$ cat config.mk
export PLATFORM = ihp-sg13g2
export DESIGN_NAME = mac_tx_arb
export DESIGN_NICKNAME = d
export VERILOG_FILES = /design/src/rtl/mac_tx_arb.sv
export SDC_FILE = /design/constraint.sdc
export NUM_CORES = 1
export LEC_CHECK = 0
export BUFFER_PORTS_ARGS = -buffer_cell sg13g2_buf_2
export CAP_MARGIN = 40
export CORE_UTILIZATION = 42
export DETAILED_ROUTE_END_ITERATION = 12
export PLACE_DENSITY = 0.72
export SKIP_CTS_REPAIR_TIMING = 1
export SYNTH_ARGS = -nofsm -noshare
export SYNTH_HDL_FRONTEND = slang
export SYNTH_SLANG_ARGS = --single-unit
$ cat constraint.sdc
create_clock -name clk -period 1 [get_ports clk]
set_input_delay 0.15 -clock clk [delete_from_list [all_inputs] [get_ports clk]]
set_output_delay 0.15 -clock clk [all_outputs]
set_load 0.05 [all_outputs]
$ cat src/rtl/mac_tx_arb.sv
// Frame-granular round-robin arbiter feeding the MAC TX FIFO write port.
// A grant lasts a whole frame; frames longer than MAX_LEN are cut with EOP+ERR and the rest drained.
module mac_tx_arb #(
    parameter int NREQ    = 2,
    parameter int MAX_LEN = 1518
) (
    input  logic                                   clk,
    input  logic                                   rstn,
    input  logic [NREQ-1:0]                        req_valid,
    input  logic [11*NREQ-1:0]                     req_data,
    output logic [NREQ-1:0]                        req_ready,
    input  logic                                   fifo_full,
    output logic                                   fifo_write,
    output logic [10:0]                            fifo_wdata,
    output logic [((NREQ > 1) ? $clog2(NREQ) : 1)-1:0] gnt_id,
    output logic                                   busy,
    output logic                                   frm_done,
    output logic                                   frm_trunc
);

    localparam int GW = (NREQ > 1) ? $clog2(NREQ) : 1;
    localparam int LW = $clog2(MAX_LEN + 1);
    localparam logic [LW-1:0] LAST = LW'(MAX_LEN - 1);

    typedef enum logic [1:0] {IDLE, BUSY, DRAIN} state_t;

    state_t          state, state_nxt;
    logic [GW-1:0]   rr_ptr, rr_ptr_nxt, gnt_nxt, winner;
    logic [LW-1:0]   len, len_nxt;
    logic            found;
    logic            sel_valid;
    logic [10:0]     sel_word;
    logic [NREQ-1:0] gnt_onehot;
    logic            last_word;
    logic            accept;
    logic            done_nxt, trunc_nxt;

    // Rotating priority scan: offset k from rr_ptr, first valid requester wins.
    always_comb begin
        found  = 1'b0;
        winner = '0;
        for (int k = 0; k < NREQ; k++) begin
            for (int i = 0; i < NREQ; i++) begin
                if (!found && (i == (int'(rr_ptr) + k) % NREQ) && req_valid[i]) begin
                    found  = 1'b1;
                    winner = GW'(i);
                end
            end
        end
    end

    always_comb begin
        sel_valid  = 1'b0;
        sel_word   = '0;
        gnt_onehot = '0;
        for (int i = 0; i < NREQ; i++) begin
            if (gnt_id == GW'(i)) begin
                sel_valid     = req_valid[i];
                sel_word      = req_data[11*i +: 11];
                gnt_onehot[i] = 1'b1;
            end
        end
    end

    assign last_word = (len == LAST);

    always_comb begin
        state_nxt  = state;
        rr_ptr_nxt = rr_ptr;
        gnt_nxt    = gnt_id;
        len_nxt    = len;
        done_nxt   = 1'b0;
        trunc_nxt  = 1'b0;
        req_ready  = '0;
        fifo_write = 1'b0;
        fifo_wdata = '0;
        accept     = 1'b0;
        case (state)
            IDLE: begin
                if (found) begin
                    gnt_nxt    = winner;
                    rr_ptr_nxt = (winner == GW'(NREQ - 1)) ? '0 : winner + 1'b1;
                    len_nxt    = '0;
                    state_nxt  = BUSY;
                end
            end
            BUSY: begin
                req_ready     = gnt_onehot & {NREQ{~fifo_full}};
                accept        = sel_valid & ~fifo_full;
                fifo_write    = accept;
                fifo_wdata    = sel_word;
                fifo_wdata[9] = (len == '0);
                // A word that already ends the frame at the limit is a normal completion, not a cut.
                if (last_word && !sel_word[10]) begin
                    fifo_wdata[10] = 1'b1;
                    fifo_wdata[8]  = 1'b1;
                end
                if (accept) begin
                    len_nxt = len + 1'b1;
                    if (sel_word[10]) begin
                        state_nxt = IDLE;
                        done_nxt  = 1'b1;
                    end else if (last_word) begin
                        state_nxt = DRAIN;
                        trunc_nxt = 1'b1;
                    end
                end
            end
            DRAIN: begin
                req_ready = gnt_onehot;
                if (sel_valid && sel_word[10]) begin
                    state_nxt = IDLE;
                end
            end
            default: state_nxt = IDLE;
        endcase
    end

    always_ff @(posedge clk or negedge rstn) begin
        if (!rstn) begin
            state     <= IDLE;
            rr_ptr    <= '0;
            len       <= '0;
            gnt_id    <= '0;
            busy      <= 1'b0;
            frm_done  <= 1'b0;
            frm_trunc <= 1'b0;
        end else begin
            state     <= state_nxt;
            rr_ptr    <= rr_ptr_nxt;
            len       <= len_nxt;
            gnt_id    <= gnt_nxt;
            busy      <= (state_nxt != IDLE);
            frm_done  <= done_nxt;
            frm_trunc <= trunc_nxt;
        end
    end

endmodule
# --- Yosys cells after proc, flatten, opt, wreduce, memory -nomap -nowiden ---
# Cells that the tools add are included.
op_classes:
  add_sub_neg: 3
  multipliers: 0
  div: 0
  n_lt_le_gt_ge: 0
  n_eq_ne: 6
  n_shift: 0
  muxes: 33
  bitwise_logic: 4
  reduce_logical: 21
ops:
  columns: ["operator", "n"]
  rows:
  - ["$logic_not 32->1", 2]
  - ["$mux 11", 4]
  - ["$pmux 11 s2", 1]
  - ["$mux 1", 21]
  - ["$add 11x1->11 const B", 1]
  - ["$eq 11x11->1 const B", 1]
  - ["$logic_not 11->1", 1]
  - ["$mux 2", 5]
  - ["$logic_and 1x1->1", 9]
  - ["$pmux 2 s3", 1]
  - ["$logic_not 1->1", 4]
  - ["$ne 2x2->1 const B", 2]
  - ["$pmux 2 s2", 1]
  - ["$reduce_bool 2->1", 2]
  - ["$reduce_and 3->1", 1]
  - ["$add 1x1->1 const B", 2]
  - ["$and 2x2->2", 1]
  - ["$eq 2x1->1 const B", 1]
  - ["$eq 2x2->1 const A", 1]
  - ["$eq 2x2->1 const B", 1]
  - ["$logic_not 2->1", 1]
  - ["$reduce_and 2->1", 1]
  - ["$and 1x1->1", 1]
  - ["$and 1x1->1 const A", 1]
  - ["$not 1->1", 1]
totals:
  regBits: 18
  latchBits: 0
  mem_bits_rw: 0
  romBits: 0
  input_bits: 27
  output_inout_bits: 18
  wordCells: 74
  n_memories: 0

# --- Depth between registers and ports, before layout ---
# Gate-level depths: netlist of run 1.
logic_depth:
  ltp_word: 18
  mapped_depth: 5
  mapped_depth_nobuf: 4

# --- Worst setup path after synthesis of run 1 ---
# Ideal clock, no wire load.
synth_path:
  path_type: "flip-flop to output port"
  startpoint: "register len[5]"
  endpoint: "output fifo_wdata[9]"
  t_arrival_ns: 1.102
  slack_ns: -0.252
  path_stages_with_launch: 3
  cell_sequence: "dfrbpq_1 or4_2 nor4_1"
synth_via:
  elab_chain_cells: 2
synth_rtl:
  columns: ["element", "line", "source"]
  rows:
  - ["from (decl)", "29", "logic [LW-1:0] len, len_nxt;"]
  - ["from (signal assigned)", "131", "len <= len_nxt;"]
  - ["$logic_not 11->1", "92", "fifo_wdata[9] = (len == '0);"]
  - ["$mux 11", "78", "case (state)"]
  - ["to (decl)", "14", "output logic [10:0] fifo_wdata,"]
# No other way between the ends.

# --- Final worst setup path of run 1 ---
layout_path:
  startpoint: "register len[4]"
  endpoint: "output fifo_wdata[8]"
layout_via:
  elab_chain_cells: 4
layout_rtl:
  columns: ["element", "line", "source"]
  rows:
  - ["$eq 11x11->1", "65", "assign last_word = (len == LAST);"]
  - ["$logic_and 1x1->1", "94", "if (last_word && !sel_word[10]) begin"]
  - ["$mux 1", "94", null]
  - ["$mux 11", "78", null]
# No other way between the ends.

==> metrics.md, run 1 <==
| Metric | Value |
|---|---|
| Hold Violations, Final | `0` |
| WP depth | `5` |
| Worst r2r path cells | `6` |
| WL Metal4 | `238 um` |
| Syn Area/Cell | `14.65 um^2` |
| Sw Share | `0.3684` |
| R2R Setup Slk | `-0.08 ns` |
| Per-cell routed wire length | `22.65 um` |
| Fmax | `0.8324 GHz` |
| Crit path max-delay cell type | `dfrbpq_1` |
| Worst setup endpoint | `fifo_wdata[8]` |
| Failing checks | `negative setup slack` |
| Port bufs | `42` |
| Worst setup margin | `-0.2013 ns` |
| Vias/cell | `approximately 5.7` |
| Worst VDD drop | `approximately 16 mV` |
| ANT nets after route | `0` |
| Width of the die | `104.4 um` |
| I/O pins | `45` |
| Count of final setup violators | `23` |
| Slew headroom | `0.9301` |
| Initial core utilization | `0.4582` |
| CP Class | `reg2out` |
| FF+latch area | `about 900 um^2` |
| Int Pwr | `2.263 mW` |
| Pwr per Cell Area | `~1100 nW/um^2` |
| Root buf cell | `buf_2` |
| Fillers | `between 150 and 200` |
| Status | `finished with violations` |
| Vias in the first global route | `1,212` |
| Largest cells by area after synthesis | `dfrbpq_1 (44%), nand2_1 (8.6%), a21oi_1 (8.1%)` |
| Slew Limit Fails | `0` |
| Well tap count | `0` |
| Die Height | `104.4 um` |
| Fraction of layout instances using a drive strength above 1 | `0.3974` |
| Die area | `10,890 um^2` |
| Area of the multi-input gates | `1156 um^2` |
| DRC | `0` |
| CP endpoint kind | `output pin` |
| Clock Latency Late Sink | `~0.19 ns` |
| Initial antenna violation count | `0` |
| Register clock-pin slew on the reported worst setup and hold paths | `0.06 ns` |
| Number of diodes | `0` |
| Netlist cell types | `28` |
| Setup crit start | `len[4]$_DFFE_PN0P_` |
| TritonCTS Buffers | `5` |
| Pre-CTS setup slack | `-0.05250 ns` |
| Leakage | `approximately 110 nW` |
| Detailed Place HPWL | `3924 um` |
| Row cnt | `17` |
| Max-fanout violation count | `0` |
| Flop pwr share | `0.343` |
| RSZ-0062 raised after global routing | `yes` |
| YS warnings | `1` |
| Mapped Cells | `138` |
| Total grt overflow | `0` |
| Drt first pass iters | `4` |
| CP Launch Type | `flip-flop` |
| Cells along the critical path | `or3_1 > or3_1 > or2_1 > a21oi_2 > buf_8` |
| Cell accounting for the most synthesized area | `dfrbpq_1` |
| Final WL | `5300 um` |
| Worst R2R End | `busy$_DFF_PN0_` |
| Synth top area share | `0.4363` |
| Worst path required time | `0.85 ns` |
| Post-Syn Area | `2021 um^2` |
| First-pass GRT wire length | `7538 um` |
| Delay-heaviest family, CP | `simple AND/OR/NAND/NOR gates` |
| Slew of the pin with the lowest slew margin | `0.1752 ns` |
| Clock Power Share | `0.078` |
| Vias post-DR | `1,333` |
| GR Util All Layers | `0.06309` |
| Slowest cell delay on critical path | `approximately 0.2 ns` |
| Skew final | `0.004361 ns` |
| Max FO, Critical Path | `3` |
| Buf/Inv on CP | `1` |
| Fin crit share | `1.201` |
| GP Congestion | `0.4505` |
| H-tree levels | `2` |
| Critical path arrival | `1.05 ns` |
| Yosys reg bits | `18` |
| Number of max-cap violations | `0` |
| CTS tree | `done` |
| Most used cell, CP | `or3_1` |
| Sink Count | `18` |
| Largest net degree at the start of global routing | `9` |
| Final Critical Period | `~1.2 ns` |
| Area grow syn2layout | `59.25%` |
| Combinational group share of total power | `0.579` |
| Initial DRC Count | `84` |
| Total core area | `4411 um^2` |
| Wire length on Metal3 | `1707 um` |
| Register area share after synthesis | `0.4363` |
| WL Metal2 | `between 3000 and 4000 um` |
| Final net count | `260` |
| Mapped Nets | `about 170` |
| Switch Pwr | `~1.3 mW` |
| FF-to-FF Start | `gnt_id$_DFFE_PN0P_` |
| Clock Tree Buf Depth | `2` |
| Total power | `3.584 mW` |
| HP Class | `in2reg` |
==> layout make-up <==
type / instances / share of cell area
inverter: 7 / 0.01409
clock buffer: 6 / 0.01635
timing repair buffer: 92 / 0.3286
multi-input combinational: 109 / 0.3591
sequential: 18 / 0.2785
clock inverter: 2 / 0.003382
==> metrics by stage <==
stage / TNS (ns) / std cells / hold slack [ns] / util / instance area, um^2
3_5_place_dp: -0.08183 / 210 / 0.2984 / 0.6063 / 2674
5_1_grt: -3.063 / 234 / 0.1490 / 0.7297 / 3219
3_3_place_gp: -0.01009 / 210 / 0.2869 / 0.6063 / 2674
4_1_cts: -2.092 / 218 / 0.1624 / 0.6207 / 2738
6_report: -1.339 / 234 / 0.1645 / 0.7297 / 3219
2_1_floorplan: -0.3734 / 138 / 0.2470 / - / 2054
==> power by group through the flow <==
stage / sequential, mW / clock, mW / combinational [mW]
finish: 1.23 / 0.278 / 2.08
global route: 1.23 / 0.324 / 2.19
CTS: 1.22 / 0.281 / 1.48
detailed placement: 1.24 / 0 / 1.48
global placement: 1.23 / 0 / 1.45
floorplan: 1.31 / 0 / 0.881
==> worst reg2reg max path, stage delays in order (launching register included) <==
cell and delay (ns):
dfrbpq_2 0.20, buf_1 0.07, mux2_2 0.18, nand3b_1 0.16
buf_1 0.11, nor4_2 0.13, nand3b_1 0.11
==> worst min-delay path by stage <==
stage	start	end	slack, ns	depth (start not counted)
after floorplan	rstn	busy$_DFF_PN0_	0.25	0
after global placement	rr_ptr$_DFFE_PN0P_	rr_ptr$_DFFE_PN0P_	0.29	1
after detailed placement	rr_ptr$_DFFE_PN0P_	rr_ptr$_DFFE_PN0P_	0.30	1
after CTS	req_valid[0]	rr_ptr$_DFFE_PN0P_	0.16	3
after global routing	rstn	len[5]$_DFFE_PN0P_	0.15	1
final	req_valid[0]	rr_ptr$_DFFE_PN0P_	0.16	3
==> flip-flops by register name, summed over array words and instances (netlist names) <==
name       count
busy           1
frm_done       1
frm_trunc      1
gnt_id         1
len           11
rr_ptr         1
state          2
==> cells in the final DEF (no fill, tap or decap), types with 3 or more instances in the layout <==
cell / count
or3_1: 7
buf_1: 36
xor2_1: 4
dfrbpq_2: 8
inv_1: 7
nand2_1: 21
buf_8: 19
a21oi_2: 10
buf_2: 41
a21oi_1: 8
o21ai_1: 10
dfrbpq_1: 10
nor2b_1: 4
nor2_1: 8
nand3_1: 5
nand2_2: 3
nand4_1: 5
==> cells by family after synthesis <==
family	synth area share
AND/OR/NAND/NOR	0.3357
AO/OA/AOI/OAI	0.1373
flip-flops	0.4363
buffers and inverters	0.03680
XOR/XNOR	0.03591
multiplexers	0.01795
==> metal layers <==
layer | share of wire | global-route usage
Metal3 | 0.32 | 0.07808
Metal5 | 0.0021 | 0
Metal4 | 0.045 | 0
Metal2 | 0.63 | 0.1892
==> cell usage after synthesis (all sizes together) <==
cell    count
a21o        1
a21oi      18
a22oi       1
and2        2
and3        1
and4        2
buf         4
dfrbpq     18
inv         7
mux2        2
nand2      24
nand2b      3
nand3       5
nand3b      2
nand4       5
nor2       10
nor2b       5
nor4        2
o21ai      10
or2         2
or3         7
or4         2
xnor2       1
xor2        4
(Power assumes the default switching activity.)
==> inputs of run 2 (changes only) <==
Settings changed: CTS_BUF_LIST set to sg13g2_buf_8 sg13g2_buf_16.
==> metrics.md, run 2 (synthesized netlist as in run 1, its figures left out) <==
| Metric | Value |
|---|---|
| Pwr per Cell Area | `1172 nW/um^2` |
| Root buf cell | `buf_8` |
| Vias in the first global route | `1,209` |
| Commonest non-fill, non-tap cells in the layout | `buf_2 (37), buf_1 (31), nand2_1 (23)` |
| Number of max-cap violations | `0` |
| CP Class | `reg2out` |
| Clock Tree Buf Depth | `2` |
| Worst setup margin | `-0.1367 ns` |
| Failing checks | `negative setup slack` |
| Area grow syn2layout | `56.55%` |
| I/O pins | `45` |
| Total grt overflow | `0` |
| Die Height | `104.4 um` |
| Leakage | `105.9 nW` |
| Die area | `~11,000 um^2` |
| Cells along the critical path | `or3_1 > or3_1 > or2_1 > a21oi_2 > buf_8` |
| Non-Filler Instances | `229` |
| Register clock-pin slew on the reported worst setup and hold paths | `0.03 ns` |
| Final WL | `between 5000 and 6000 um` |
| Total power | `3.710 mW` |
| Max FO, Critical Path | `3` |
| CP Launch Type | `flip-flop` |
| Wire length on Metal3 | `roughly 1700 um` |
| Fillers | `201` |
| Worst hold slack | `roughly 0.22 ns` |
| TritonCTS Buffers | `5` |
| Max-fanout violation count | `0` |
| Fin util | `0.7174` |
| Setup TNS | `-0.4425 ns` |
| Sink Count | `18` |
| Count of final setup violators | `8` |
| Total core area | `4411 um^2` |
| First-pass GRT wire length | `7531 um` |
| Slew Limit Fails | `0` |
| WL Metal4 | `151 um` |
| Worst path required time | `0.85 ns` |
| Worst VDD drop | `around 11 mV` |
| Initial DRC Count | `82` |
| Pre-CTS setup slack | `-0.05250 ns` |
| Vias post-DR | `1,298` |
| DRC | `0` |
| Port bufs | `42` |
| Largest regs | `len x11, state x2` |
| GP Congestion | `between 0.4 and 0.5` |
| Well tap count | `0` |
| Buf/Inv on CP | `1` |
| RSZ-0062 raised after global routing | `yes` |
| Final Instance Area | `3164 um^2` |
| Fmax | `0.8797 GHz` |
| CP endpoint kind | `output pin` |
| Fraction of layout instances using a drive strength above 1 | `0.3886` |
| Critical path arrival | `roughly 0.99 ns` |
| HP Class | `in2async` |
| Most flops, register | `len` |
| Placed Area | `approximately 2700 um^2` |
| Final Critical Period | `approximately 1.1 ns` |
| Slew headroom | `0.9332` |
| ANT nets after route | `0` |
| Initial antenna violation count | `0` |
| Initial core utilization | `0.4582` |
| GR Util All Layers | `0.06280` |
| Most used cell, CP | `or3_1` |
| H-tree levels | `2` |
| Number of flip-flops in the largest register | `11` |
| Placed Cells | `210` |
| Clock Latency Late Sink | `0.14 ns` |
| Width of the die | `104.4 um` |
| Fin crit share | `1.137` |
| Detailed Place HPWL | `3924 um` |
| Final net count | `around 260` |
| Hold Violations, Final | `0` |
| Slew of the pin with the lowest slew margin | `between 0.15 and 0.2 ns` |
| Per-cell routed wire length | `22.35 um` |
| Delay-heaviest family, CP | `simple AND/OR/NAND/NOR gates` |
| WL Metal2 | `3299 um` |
| Status | `finished with violations` |
| Number of diodes | `0` |
| Largest net degree at the start of global routing | `9` |
| Slowest cell delay on critical path | `0.19 ns` |
| Crit path max-delay cell type | `or3_1` |
| Vias/cell | `5.668` |
| Row cnt | `17` |
| CTS tree | `done` |
| Commonest non-fill, non-tap cell in the layout | `buf_2` |
| Skew final | `0.002026 ns` |
| Drt first pass iters | `4` |
## run 2: changes by cell type in the layout (fill, tap and decap cells not counted), moves of 2 or more
cell	previous run	this run
nand2_1	21	23
nand2_2	3	1
buf_4	2	6
a21oi_2	10	7
buf_1	36	31
buf_2	41	37
a21oi_1	8	11
## run 2: final timing paths
path | from | end | slack [ns] | cells past startpoint
hold reg to reg | rr_ptr$_DFFE_PN0P_ | rr_ptr$_DFFE_PN0P_ | 0.31 | 1
setup / recovery | len[4]$_DFFE_PN0P_ | fifo_wdata[8] | -0.14 | 5
setup reg to reg | state[1]$_DFF_PN0_ | busy$_DFF_PN0_ | -0.02 | 6
min in group clk | req_valid[0] | rr_ptr$_DFFE_PN0P_ | 0.23 | 3
hold / removal | rstn | len[5]$_DFFE_PN0P_ | 0.22 | 1
max in group asynchronous | rstn | len[3]$_DFFE_PN0P_ | 0.54 | 2
## run 2: worst reg2reg max path, stage by stage (launching register included)
cell	delay, ns
dfrbpq_1	0.17
nand2b_2	0.14
buf_1	0.09
nand3b_1	0.11
buf_4	0.11
nor4_2	0.17
nand3b_1	0.11
## run 2: cell type report
class                      instances  area [um^2]  share of cell area
sequential                        18        898.1              0.2838
inverter                           7        41.73             0.01319
multi-input combinational        109         1136              0.3589
clock buffer                       5        117.9             0.03727
clock inverter                     3        16.33            0.005161
timing repair buffer              87        954.4              0.3016
## run 2: layer usage
| metal | GRT usage | vias to the layer above | part of all wire |
|---|---|---|---|
| Metal2 | 0.1892 | 585 | 0.64 |
| Metal5 | 0 | - | 0 |
| Metal1 | - | 676 | - |
| Metal3 | 0.07708 | 37 | 0.33 |
| Metal4 | 0 | 0 | 0.029 |
## run 2: where the power goes
group          internal (mW)  switching [mW]  total (mW)
Clock                  0.377           0.194       0.570
Combinational          0.861            1.04        1.90
Sequential              1.18          0.0617        1.24
==> inputs of run 3 (changes only) <==
Settings changed: CORE_UTILIZATION 42 to 46, PLACE_DENSITY 0.72 to 0.73.
==> metrics.md, run 3 (synthesized netlist as in run 1, its figures left out) <==
| Metric | Value |
|---|---|
| Status | `finished with violations` |
| Failing checks | `negative setup slack` |
| Int Pwr | `between 2 and 3 mW` |
| Register clock-pin slew on the reported worst setup and hold paths | `0.03 ns` |
| Commonest non-fill, non-tap cell in the layout | `buf_1` |
| Max-fanout violation count | `0` |
| Area of the multi-input gates | `1176 um^2` |
| Sink Count | `18` |
| Final net count | `260` |
| Fin util | `0.7922` |
| R2R Setup Slk | `-0.03 ns` |
| Per-cell routed wire length | `24.26 um` |
| Root buf cell | `buf_8` |
| Detailed Place HPWL | `4009 um` |
| Final Critical Period | `1.153 ns` |
| CP endpoint kind | `output pin` |
| Number of diodes | `0` |
| Critical path arrival | `1.00 ns` |
| CP Class | `reg2out` |
| Drt first pass iters | `4` |
| Commonest non-fill, non-tap cells in the layout | `buf_1 (35), buf_2 (33), buf_8 (27)` |
| Initial antenna violation count | `0` |
| Initial core utilization | `0.4783` |
| Final WL | `5652 um` |
| Worst R2R End | `len[6]$_DFFE_PN0P_` |
| Flop pwr share | `0.316` |
| Fillers | `156` |
| Number of max-cap violations | `0` |
| Worst VDD drop | `12.91 mV` |
| Slew Limit Fails | `0` |
| Most used routing layer | `Metal2` |
| Width of the die | `101.3 um` |
| Area grow syn2layout | `65.62%` |
| Total grt overflow | `0` |
| Count of final setup violators | `11` |
| Fin crit share | `1.153` |
| Leakage | `roughly 92 nW` |
| Fmax | `approximately 0.87 GHz` |
| Skew final | `0.003675 ns` |
| Slew of the pin with the lowest slew margin | `about 0.24 ns` |
| Hold Violations, Final | `0` |
| Row cnt | `17` |
| Port bufs | `between 40 and 50` |
| Metal4 global-route usage | `0` |
| Max FO, Critical Path | `3` |
| FF+latch area | `899.9 um^2` |
| Initial DRC Count | `184` |
| ANT nets after route | `0` |
| Most flops, register | `len` |
| CP Launch Type | `flip-flop` |
| First-pass GRT wire length | `between 7000 and 8000 um` |
| Combinational group share of total power | `0.538` |
| Clock Power Share | `0.147` |
| DRC | `0` |
| Number of flip-flops in the largest register | `11` |
| HP Class | `in2async` |
| Pre-CTS setup slack | `-0.05147 ns` |
| Sw Share | `0.3501` |
| Die Height | `101.3 um` |
| Switch Pwr | `1.376 mW` |
| Worst setup margin | `-0.1526 ns` |
| CTS tree | `done` |
| GR Util All Layers | `0.06841` |
| Clock Latency Late Sink | `around 0.14 ns` |
| Metal3 usage | `0.1013` |
| H-tree levels | `2` |
| I/O pins | `45` |
| Fraction of layout instances using a drive strength above 1 | `0.4249` |
| Vias/cell | `5.884` |
| Die area | `10,260 um^2` |
| Worst path required time | `0.85 ns` |
| GP Congestion | `0.5858` |
| Vias post-DR | `1,371` |
| Placed Area | `between 2000 and 3000 um^2` |
| Pwr per Cell Area | `1174 nW/um^2` |
| Well tap count | `0` |
| RSZ-0062 raised after global routing | `yes` |
| Clock Tree Buf Depth | `2` |
| Largest net degree at the start of global routing | `9` |
| Largest regs | `len x11, state x2` |
| Slew headroom | `0.9030` |
| TritonCTS Buffers | `5` |
| Total core area | `4226 um^2` |
| FF-to-FF Start | `state[1]$_DFF_PN0_` |
| Vias in the first global route | `1,277` |
| Global routing usage on Metal2 | `0.1838` |
| Final Instance Area | `~3300 um^2` |
| Worst r2r path cells | `6` |
run 3: worst max-delay path by stage:
stage / from / endpoint / slack [ns] / cells past startpoint
after global routing: len[0]$_DFFE_PN0P_ / fifo_wdata[8] / -0.20 / 5
after global placement: len[2]$_DFFE_PN0P_ / len[10]$_DFFE_PN0P_ / -0.004 / 5
after CTS: len[7]$_DFFE_PN0P_ / fifo_wdata[8] / -0.17 / 5
after detailed placement: len[2]$_DFFE_PN0P_ / len[10]$_DFFE_PN0P_ / -0.05 / 5
final: len[0]$_DFFE_PN0P_ / fifo_wdata[8] / -0.15 / 5
after floorplan: state[1]$_DFF_PN0_ / fifo_wdata[0] / -0.05 / 3
run 3: worst max-delay path, stage by stage, from the launching register on:
cell and delay, ns:
dfrbpq_1 0.20, nand4_1 0.16, or3_1 0.19, or2_1 0.12
a21oi_2 0.08, buf_8 0.10
run 3: routing by layer:
| layer | up-vias | routed length, um | share of wire |
|---|---|---|---|
| Metal1 | 685 | - | - |
| Metal2 | 633 | 2988 | 0.53 |
| Metal3 | 53 | 2372 | 0.42 |
| Metal4 | 0 | 290 | 0.051 |
| Metal5 | - | 0 | 0 |
run 3: area by class of cell:
cell class,count,share of cell area
clock buffer,5,0.03523
clock inverter,2,0.003252
inverter,7,0.01247
multi-input combinational,109,0.3512
sequential,18,0.2688
timing repair buffer,92,0.3290
run 3: power groups by stage:
stage / clock (mW) / sequential (mW) / combinational, mW
5_1_grt: 0.613 / 1.25 / 2.24
3_5_place_dp: 0 / 1.23 / 1.51
2_1_floorplan: 0 / 1.31 / 0.881
3_3_place_gp: 0 / 1.23 / 1.47
4_1_cts: 0.581 / 1.23 / 1.52
6_report: 0.576 / 1.24 / 2.11
run 3: per-stage QoR:
step | setup TNS [ns] | hold WS, ns | power (mW) | std cells
after floorplan | -0.3734 | 0.2470 | 2.193 | 138
after global placement | -0.004881 | 0.2829 | 2.695 | 210
after detailed placement | -0.1831 | 0.3304 | 2.741 | 210
after CTS | -1.814 | 0.1883 | 3.327 | 217
after global routing | -1.591 | 0.1884 | 4.106 | 233
final | -0.5380 | 0.1903 | 3.930 | 233
